## config.mk

```make
export PLATFORM = asap7
export DESIGN_NAME = axi_adapter_rd
export DESIGN_NICKNAME = d
export VERILOG_FILES = /design/src/rtl/axi_adapter_pkg.sv /design/src/rtl/axis_skid_buf.sv /design/src/rtl/axi_adapter_rd.sv
export SDC_FILE = /design/constraint.sdc
export NUM_CORES = 1
export LEC_CHECK = 0
export BUFFER_PORTS_ARGS = -buffer_cell BUFx2_ASAP7_75t_R
export CAP_MARGIN = 10
export CORE_MARGIN = 1
export CORE_UTILIZATION = 40
export CORNER = TC
export CTS_BUF_LIST = BUFx8_ASAP7_75t_R
export CTS_CLUSTER_DIAMETER = 25
export DETAILED_ROUTE_END_ITERATION = 8
export PLACE_DENSITY = 0.67
export SLEW_MARGIN = 25
export SYNTH_ARGS = -nofsm -noshare
export SYNTH_HDL_FRONTEND = slang
export SYNTH_SLANG_ARGS = --single-unit
```

## constraint.sdc

```tcl
# times in ps, capacitances in fF
create_clock -name axi_aclk -period 640 [get_ports axi_aclk]
set_input_delay 96 -clock axi_aclk [delete_from_list [all_inputs] [get_ports axi_aclk]]
set_output_delay 96 -clock axi_aclk [all_outputs]
set_load 2 [all_outputs]
```

## src/rtl/axi_adapter_pkg.sv

```systemverilog
// Shared types and constants for the AXI read-to-stream adapter.
package axi_adapter_pkg;

    typedef enum logic [1:0] {
        IDLE = 2'd0,
        ADDR = 2'd1,
        DATA = 2'd2,
        DONE = 2'd3
    } rd_state_e;

    localparam logic [1:0]  AXI_BURST_INCR = 2'b01;
    localparam logic [1:0]  AXI_RESP_OKAY  = 2'b00;
    localparam int unsigned BOUNDARY_4K    = 4096;

endpackage

```

## src/rtl/axis_skid_buf.sv

```systemverilog
// Two-entry skid buffer with registered outputs; ready depends only on state.
module axis_skid_buf #(
    parameter int WIDTH = 33
) (
    input  logic             clk_i,
    input  logic             rst_ni,
    input  logic             in_valid_i,
    output logic             in_ready_o,
    input  logic [WIDTH-1:0] in_data_i,
    output logic             out_valid_o,
    input  logic             out_ready_i,
    output logic [WIDTH-1:0] out_data_o
);

    logic             out_vld_q, out_vld_d;
    logic             skid_vld_q, skid_vld_d;
    logic [WIDTH-1:0] out_dat_q, out_dat_d;
    logic [WIDTH-1:0] skid_dat_q, skid_dat_d;
    logic             push;

    // Full means both entries hold data; the skid entry only fills behind a stalled output.
    assign in_ready_o  = !skid_vld_q;
    assign push        = in_valid_i && in_ready_o;
    assign out_valid_o = out_vld_q;
    assign out_data_o  = out_dat_q;

    always_comb begin
        out_vld_d  = out_vld_q;
        out_dat_d  = out_dat_q;
        skid_vld_d = skid_vld_q;
        skid_dat_d = skid_dat_q;
        if (!out_vld_q || out_ready_i) begin
            if (skid_vld_q) begin
                out_vld_d  = 1'b1;
                out_dat_d  = skid_dat_q;
                skid_vld_d = 1'b0;
            end else begin
                out_vld_d = push;
                if (push) out_dat_d = in_data_i;
            end
        end else if (push) begin
            skid_vld_d = 1'b1;
            skid_dat_d = in_data_i;
        end
    end

    always_ff @(posedge clk_i or negedge rst_ni) begin
        if (!rst_ni) begin
            out_vld_q  <= 1'b0;
            out_dat_q  <= '0;
            skid_vld_q <= 1'b0;
            skid_dat_q <= '0;
        end else begin
            out_vld_q  <= out_vld_d;
            out_dat_q  <= out_dat_d;
            skid_vld_q <= skid_vld_d;
            skid_dat_q <= skid_dat_d;
        end
    end

endmodule

```

## src/rtl/axi_adapter_rd.sv

```systemverilog
// AXI4 read master: splits a beat-count command into 4 KB-safe INCR bursts and streams the data out on AXIS.
module axi_adapter_rd
    import axi_adapter_pkg::*;
#(
    parameter int AXI_DATA_WIDTH = 32,
    parameter int AXI_ADDR_WIDTH = 32,
    parameter int MAX_BURST_LEN  = 16
) (
    input  logic                      axi_aclk,
    input  logic                      axi_aresetn,
    input  logic                      cmd_valid,
    output logic                      cmd_ready,
    input  logic [AXI_ADDR_WIDTH-1:0] cmd_addr,
    input  logic [15:0]               cmd_beats,
    output logic                      done,
    output logic                      rd_err,
    output logic [AXI_ADDR_WIDTH-1:0] m_axi_araddr,
    output logic [7:0]                m_axi_arlen,
    output logic [2:0]                m_axi_arsize,
    output logic [1:0]                m_axi_arburst,
    output logic                      m_axi_arvalid,
    input  logic                      m_axi_arready,
    input  logic [AXI_DATA_WIDTH-1:0] m_axi_rdata,
    input  logic [1:0]                m_axi_rresp,
    input  logic                      m_axi_rlast,
    input  logic                      m_axi_rvalid,
    output logic                      m_axi_rready,
    output logic [AXI_DATA_WIDTH-1:0] m_axis_tdata,
    output logic                      m_axis_tlast,
    output logic                      m_axis_tvalid,
    input  logic                      m_axis_tready
);

    localparam int BYTES = AXI_DATA_WIDTH / 8;
    localparam int SIZE  = $clog2(BYTES);
    localparam int PW    = AXI_DATA_WIDTH + 1;
    localparam logic [AXI_ADDR_WIDTH-1:0] ALIGN_MASK = AXI_ADDR_WIDTH'(BYTES - 1);

    rd_state_e                 state_q, state_d;
    logic [AXI_ADDR_WIDTH-1:0] addr_q, addr_d;
    logic [15:0]               rem_q, rem_d;
    logic [8:0]                beat_q, beat_d;
    logic                      err_q, err_d;

    logic [16:0]   to_4k, len;
    logic          last_in_burst, cmd_last, r_hs, skid_rdy;
    logic [PW-1:0] skid_out;

    // Burst length is derived from addr_q/rem_q, which stay frozen through ADDR and DATA.
    always_comb begin
        to_4k = (17'(BOUNDARY_4K) - {5'd0, addr_q[11:0]}) >> SIZE;
        len   = {1'b0, rem_q};
        if (len > 17'(MAX_BURST_LEN)) len = 17'(MAX_BURST_LEN);
        if (len > to_4k)              len = to_4k;
    end

    assign last_in_burst = ({8'd0, beat_q} == (len - 17'd1));
    assign cmd_last      = last_in_burst && ({1'b0, rem_q} == len);
    assign r_hs          = m_axi_rvalid && m_axi_rready;

    always_comb begin
        state_d = state_q;
        addr_d  = addr_q;
        rem_d   = rem_q;
        beat_d  = beat_q;
        err_d   = err_q;
        case (state_q)
            IDLE: begin
                if (cmd_valid) begin
                    addr_d  = cmd_addr & ~ALIGN_MASK;
                    rem_d   = cmd_beats;
                    beat_d  = '0;
                    err_d   = 1'b0;
                    state_d = (cmd_beats == 16'd0) ? DONE : ADDR;
                end
            end
            ADDR: begin
                if (m_axi_arready) state_d = DATA;
            end
            DATA: begin
                if (r_hs) begin
                    if (m_axi_rresp != AXI_RESP_OKAY || m_axi_rlast != last_in_burst) err_d = 1'b1;
                    if (last_in_burst) begin
                        beat_d  = '0;
                        addr_d  = addr_q + (AXI_ADDR_WIDTH'(len) << SIZE);
                        rem_d   = rem_q - len[15:0];
                        state_d = (rem_q == len[15:0]) ? DONE : ADDR;
                    end else begin
                        beat_d = beat_q + 9'd1;
                    end
                end
            end
            DONE:    state_d = IDLE;
            default: state_d = IDLE;
        endcase
    end

    always_ff @(posedge axi_aclk or negedge axi_aresetn) begin
        if (!axi_aresetn) begin
            state_q <= IDLE;
            addr_q  <= '0;
            rem_q   <= '0;
            beat_q  <= '0;
            err_q   <= 1'b0;
        end else begin
            state_q <= state_d;
            addr_q  <= addr_d;
            rem_q   <= rem_d;
            beat_q  <= beat_d;
            err_q   <= err_d;
        end
    end

    assign cmd_ready     = (state_q == IDLE);
    assign done          = (state_q == DONE);
    assign rd_err        = err_q;
    assign m_axi_arvalid = (state_q == ADDR);
    assign m_axi_araddr  = addr_q;
    assign m_axi_arlen   = 8'(len - 17'd1);
    assign m_axi_arsize  = 3'(SIZE);
    assign m_axi_arburst = AXI_BURST_INCR;
    assign m_axi_rready  = (state_q == DATA) && skid_rdy;

    axis_skid_buf #(.WIDTH(PW)) u_skid (
        .clk_i       (axi_aclk),
        .rst_ni      (axi_aresetn),
        .in_valid_i  ((state_q == DATA) && m_axi_rvalid),
        .in_ready_o  (skid_rdy),
        .in_data_i   ({m_axi_rdata, cmd_last}),
        .out_valid_o (m_axis_tvalid),
        .out_ready_i (m_axis_tready),
        .out_data_o  (skid_out)
    );

    assign m_axis_tdata = skid_out[PW-1:1];
    assign m_axis_tlast = skid_out[0];

endmodule

```

==> flow_metrics.py, run 1 <==
metrics = {
    "logic_synthesis": {
        "synth_xor_area_share_pct": 2.91,
        "syn_inst": 935,
        "yosys_warnings": 1,
        "synth_comb_area_leader": "compound AO/OA/AOI/OAI gates",
        "synthArstFlopShare_pct": 100,
        "synth_cell_types": 49,
        "synth_top_area_share_pct": 37.6,
        "netlist_area_sq_um": 127,
        "yosys.area.top_type": "DFFASRHQNx1",
        "ys_top_cells_by_area": "DFFASRHQNx1 (38%), OA22x2 (5.2%), NAND2x1 (5.0%)",
        "synth_commonest_cells": "DFFASRHQNx1 (126), INVx1 (100), NAND2x1 (73)",
        "synth.most_common_cell": "DFFASRHQNx1",
        "synth-compound-area-share_pct": 29.4,
        "yosys_register_bits": 126,
        "synth_ff_type": "DFFASRHQNx1",
        "ys_seq_area_share_pct": 37.6,
        "yosys.area_share.adder_pct": 0.528,
        "synth-simple-area-share_pct": 21.1,
        "synth_area_per_cell_sq_um": 0.136,
    },
    "route": {
        "wl_m2_um": 1160,
        "wl_m3_um": 1410,
        "viasPerCell": 7.40,
        "drtIter0Drc": 284,
        "firstDrtPassIters": 4,
        "routed_wirelength_um": 3010,
        "wl_m4_um": 356,
        "wl_per_cell_um": 2.22,
        "top_layer": "M5",
        "drc_errors": 0,
        "ant_nets": 0,
        "vias": 10036,
    },
    "sta": {
        "slew-limit-headroom_pct": 31.1,
        "setup_violations": 0,
        "hold_viol": 0,
        "worstMarginPinSlew_ps": 220,
        "period_needed_ps": 623,
        "finalClockSkew_ps": 5.26,
        "finalMaxSlewViolations": 0,
        "fmax_mhz": 1600,
        "rsz0062_at_grt": "false",
        "setup_tns_ps": 0,
        "period_share_pct": 97.4,
    },
    "critical_path": {
        "startpoint_type": "flip-flop",
        "cp_max_fo": 9,
        "end_kind": "flip-flop",
        "r2r_cells": 16,
        "arrival_ps": 668,
        "cp.required_ps": 684,
        "critPathKind": "reg -> reg",
    },
    "cells_and_area": {
        "syn_to_final_growth_pct": 18.7,
        "final_cells": 1356,
        "drive_above_1_share_pct": 38.1,
        "antennaDiodeCount": 0,
        "final_nets": 1305,
    },
    "min_path": {
        "hold_path.class": "in -> async",
    },
    "clocking": {
        "cts_buffers": 17,
        "path_clk_slew_ps": 17,
        "cts_tree": "done",
        "cts_sinks": 126,
        "root_buffer": "BUFx8",
        "htreeDepth": 4,
        "worstSkewPairLatency_ps": 64,
        "cts-resized-gates": 0,
        "cts_buffer_depth": 2,
    },
    "floorplan": {
        "start_util_pct": 40.7,
        "die_x_um": 19.8,
        "core_sq_um": 312,
        "rows": 65,
        "die_h_um": 19.8,
        "io_pins": 173,
        "die_area_sq_um": 393,
    },
    "global_route": {
        "grt_pass1_vias": 9169,
        "grt-ovfl-total": 0,
        "grt_start_max_net_pins": 83,
        "globalRouteTotalUtil_pct": 9.34,
        "grt_pass1_wl_um": 4740,
    },
    "placement": {
        "port_buffers": 163,
        "gp_congestion": 0.566,
        "dpl.cell_count": 1322,
        "dp_hpwl_um": 2170,
    },
    "power_and_ir_drop": {
        "vdd_drop_max_mv": 2.39,
        "p_leak_nw": 110,
        "power_per_cell_area_mw_per_mm2": 10200,
    },
    "job": {
        "max_cap_violations": 0,
    },
    "outcome": {
        "outcome": "finished clean",
    },
}
## logic make-up after synthesis
kind of cell	count (synthesis)
DFF	126
xor gates and xnor gates	23
and+or+nand+nor	284
other	2
adders and majority gates	4
buffers and inverters	176
AOI/OAI and AO/OA	320
## worst paths after layout
check,start,end,slack [ps]
min in group axi_aclk,m_axi_rdata[0],u_skid.skid_dat_q[1]$_DFFE_PN0P_,54
max,rem_q[5]$_DFFE_PN0P_,m_axi_araddr[28]$_DFFE_PN0P_,17
max reg2reg,rem_q[5]$_DFFE_PN0P_,m_axi_araddr[28]$_DFFE_PN0P_,17
min,axi_aresetn,u_skid.out_data_o[3]$_DFFE_PN0P_,45
max in group asynchronous,axi_aresetn,m_axi_araddr[3]$_DFFE_PN0P_,459
min reg2reg,u_skid.out_data_o[16]$_DFFE_PN0P_,u_skid.out_data_o[16]$_DFFE_PN0P_,57
## where the power goes
| group | total, mW | leakage [nW] | switching (mW) | internal (mW) |
|---|---|---|---|---|
| Combinational | 0.828 | 81.9 | 0.430 | 0.398 |
| Sequential | 0.503 | 22.7 | 0.105 | 0.398 |
| Clock | 0.209 | 5.60 | 0.104 | 0.105 |
## stage by stage
| stage | total power [mW] | hold slack (ps) | utilization [%] | cell area [sq um] | setup slack [ps] |
|---|---|---|---|---|---|
| 3_5_place_dp | 1.33 | 57.8 | 46.9 | 146 | 21.5 |
| 4_1_cts | 1.54 | 51.0 | 48.2 | 150 | 16.1 |
| 6_report | 1.54 | 44.6 | 48.3 | 151 | 16.6 |
| 3_3_place_gp | 1.32 | 57.7 | 46.7 | 146 | 25.3 |
| 2_1_floorplan | 1.16 | 56.0 | - | 133 | 30.8 |
| 5_1_grt | 1.60 | 43.5 | 48.3 | 151 | 0.144 |
## critical path: stages, from the launching register on
cell and delay [ps]:
DFFASRHQNx1 68, AND4x2 55, BUFx6f 25, AND4x1 41, OAI22x1 17, AND2x2 32
OR3x1 33, NAND2x1 15, AND2x2 24, FAx1 27, INVx1 24, OA33x2 33
AOI221x1 34, OR4x1 58, OR5x1 59, NAND3x1 22, OA211x2 30
## area by class of cell
type                       instances  area (sq um)
tie                              133          5.82
multi-input combinational        631          68.5
timing repair buffer             203          16.1
clock inverter                    13          1.12
fill                            1659           161
tap                              130          3.79
inverter                         102          4.49
sequential                       126          47.8
clock buffer                      18          3.15
## flip-flops by register name (all words and copies together) (netlist names)
signal and flops:
u_skid.out_valid_o 1, m_axi_araddr 30, beat_q 9, state_q 2, u_skid.out_data_o 33, u_skid.skid_vld_q 1, rem_q 16, rd_err 1
u_skid.skid_dat_q 33
## cells in the final DEF (no fill, tap or decap), drive strengths merged, types with 50 or more instances in the layout
| master | synthesis | final |
|---|---|---|
| BUF | 74 | 221 |
| TIEHI | 1 | 128 |
| DFFASRHQN | 126 | 126 |
| INV | 102 | 115 |
| NAND2 | 75 | 75 |
| AO21 | 70 | 70 |
| OA21 | 61 | 61 |
| AOI21 | 53 | 53 |
| NOR2 | 50 | 50 |
## timing repair
item / in CTS / in global routing
setup endpoints to repair: 0 / 3
hold buffers: 0 / 0
setup buffers: 0 / 3
## layer usage
metal | GRT usage [%] | vias up
M1 | - | 3713
M2 | 22.5 | 5576
M3 | 18.1 | 664
M5 | 2.01 | 0
M4 | 3.19 | 83
M7 | 0 | -
M6 | 0 | 0
Power figures use the tool's default switching activity.
==> inputs of run 2 (changes only) <==
- CORE_UTILIZATION: 40 -> 35
- PLACE_DENSITY: 0.67 -> 0.61
- clock period: 640 -> 680 ps (I/O delays scaled with it)
==> run 2 against run 1 <==
Sequential cell count unchanged. Setup slack better by 15 ps. Via count down 0.42%. Global-route usage down 0.72 points. Die area up 13%. Sequential share of layout area about the same. Critical path depth down 1. Non-clock buffer count down 15. Critical endpoint unchanged.
==> flow_metrics.py, run 2 (same netlist as run 1, synthesis figures left out) <==
metrics = {
    "outcome": {
        "outcome": "finished clean",
    },
    "clocking": {
        "path_clk_slew_ps": 17,
        "hold_buffers": 0,
        "cts_buffers": 17,
        "cts_setup_buffers": 0,
        "cts_sinks": 126,
        "cts-resized-gates": 0,
        "root_buffer": "BUFx8",
        "htreeDepth": 4,
        "cts_buffer_depth": 2,
        "worstSkewPairLatency_ps": 65,
        "cts_tree": "done",
    },
    "placement": {
        "dpl.cell_count": 1316,
        "gp_congestion": 0.549,
        "dp_hpwl_um": 2240,
        "port_buffers": 163,
        "dpl_cell_area_sq_um": 145,
    },
    "power_and_ir_drop": {
        "p_sw_uw": 597,
        "p_int_uw": 836,
        "comb_power_share_pct": 52.8,
        "power_per_cell_area_mw_per_mm2": 9510,
        "seqPwrFrac_pct": 33.3,
        "switching_share_pct": 41.7,
        "clkPwrFrac_pct": 13.9,
        "vdd_drop_max_mv": 2.58,
        "p_leak_nw": 110,
    },
    "route": {
        "wl_per_cell_um": 2.33,
        "drc_errors": 0,
        "viasPerCell": 7.39,
        "drtIter0Drc": 258,
        "ant_nets": 0,
        "firstDrtPassIters": 6,
        "routed_wirelength_um": 3140,
        "vias": 9994,
    },
    "sta": {
        "fmax_mhz": 1540,
        "hold_viol": 0,
        "period_needed_ps": 649,
        "whs_ps": 39.9,
        "setup_tns_ps": 0,
        "period_share_pct": 95.4,
        "rsz0062_at_grt": "false",
        "finalClockSkew_ps": 4.50,
        "slew-limit-headroom_pct": 31.1,
        "worstMarginPinSlew_ps": 221,
        "setup_violations": 0,
        "finalMaxSlewViolations": 0,
    },
    "cells_and_area": {
        "final_common_cell": "BUFx2",
        "seq_area_sq_um": 47.8,
        "nFillCells": 1811,
        "drive_above_1_share_pct": 37.3,
        "final_cell_mix": "BUFx2 (162), TIEHIx1 (128), DFFASRHQNx1 (126), INVx1 (101), NAND2x1 (73)",
        "syn_to_final_growth_pct": 18.7,
        "multi_input_area_sq_um": 68.5,
        "final_nets": 1290,
        "final_cells": 1352,
        "antennaDiodeCount": 0,
        "stdcell_area_sq_um": 151,
    },
    "critical_path": {
        "crit_slowest_cell": "DFFASRHQNx1",
        "r2r_cells": 15,
        "path_buf_inv": 1,
        "cp_max_fo": 9,
        "r2r_end": "m_axi_araddr[28]$_DFFE_PN0P_",
        "critPathKind": "reg -> reg",
        "startpoint_type": "flip-flop",
        "cp.required_ps": 725,
        "reg2reg_from": "m_axi_araddr[3]$_DFFE_PN0P_",
        "crit_cells": 15,
        "cpPeakStageDelay_ps": 93,
        "arrival_ps": 694,
        "critical_path.endpoint": "m_axi_araddr[28]$_DFFE_PN0P_",
        "crit_start": "m_axi_araddr[3]$_DFFE_PN0P_",
        "worstPathCellList": "AND4x1, XNOR2x2, NAND2x1, AO31x2, OAI21x1, NAND2x1, AND2x2, FAx1, INVx1, OA33x2, AOI221x1, OR4x1, OR5x1, NAND3x1, OA211x2",
        "crit_top_cell": "NAND2x1",
        "end_kind": "flip-flop",
        "regToRegSetupSlack_ps": 31,
        "crit_family": "simple AND/OR/NAND/NOR gates",
    },
    "global_route": {
        "grt_start_max_net_pins": 89,
        "globalRouteTotalUtil_pct": 8.62,
        "grt_pass1_wl_um": 4830,
        "grt-ovfl-total": 0,
        "grt_pass1_vias": 9013,
    },
    "min_path": {
        "hold_path.class": "in -> async",
    },
    "floorplan": {
        "die_x_um": 21.0,
        "die_h_um": 21.0,
        "rows": 70,
        "io_pins": 173,
        "start_util_pct": 35.3,
        "die_area_sq_um": 443,
        "core_sq_um": 359,
    },
    "job": {
        "max_cap_violations": 0,
    },
}
==> run 2: cell count changes in the layout (fill, tap and decap cells not counted), sizes merged <==
cell	delta
CKINVDC	+1
BUF	-14
INV	-1
==> run 2: power by group through the flow <==
stage | Clock, mW | Combinational, mW | Sequential, mW
finish | 0.199 | 0.757 | 0.477
global route | 0.210 | 0.797 | 0.485
CTS | 0.203 | 0.756 | 0.477
detailed placement | 0 | 0.754 | 0.483
global placement | 0 | 0.749 | 0.481
floorplan | 0 | 0.630 | 0.460
==> run 2: routing by layer <==
| layer | wire [um] | GRT usage [%] | vias up |
|---|---|---|---|
| M7 | 0 | 0 | - |
| M6 | 0 | 0 | 0 |
| M3 | 1520 | 17.0 | 596 |
| M5 | 87 | 2.21 | 0 |
| M4 | 304 | 2.63 | 91 |
| M2 | 1230 | 20.2 | 5623 |
| M1 | - | - | 3684 |
==> run 2: worst min path at each step <==
stage | from | to | slack (ps) | depth (start not counted)
6_report | axi_aresetn | u_skid.out_data_o[5]$_DFFE_PN0P_ | 40 | 1
5_1_grt | axi_aresetn | u_skid.skid_dat_q[7]$_DFFE_PN0P_ | 35 | 1
4_1_cts | m_axi_rdata[1] | u_skid.skid_dat_q[2]$_DFFE_PN0P_ | 56 | 2
3_5_place_dp | u_skid.out_data_o[30]$_DFFE_PN0P_ | u_skid.out_data_o[30]$_DFFE_PN0P_ | 58 | 1
3_3_place_gp | u_skid.out_data_o[1]$_DFFE_PN0P_ | u_skid.out_data_o[1]$_DFFE_PN0P_ | 58 | 1
2_1_floorplan | u_skid.out_data_o[26]$_DFFE_PN0P_ | u_skid.out_data_o[26]$_DFFE_PN0P_ | 56 | 1
==> run 2: metrics by stage <==
stage | utilization [%] | total power [mW] | worst slack (ps)
floorplan | - | 1.09 | 70.8
global placement | 40.2 | 1.23 | 42.8
detailed placement | 40.2 | 1.24 | 41.8
CTS | 41.5 | 1.44 | 37.3
global route | 41.9 | 1.49 | 15.0
finish | 41.9 | 1.43 | 31.1
==> run 2: layout make-up <==
| cell class | instances | share of cell area, % |
|---|---|---|
| multi-input cells | 631 | 45.4 |
| clock buffers | 19 | 2.21 |
| tie cells | 133 | 3.86 |
| clock inverters | 13 | 0.861 |
| flip-flops and latches | 126 | 31.7 |
| repair buffers | 188 | 10.2 |
| inverters | 102 | 2.98 |
| well taps | 140 | 2.71 |
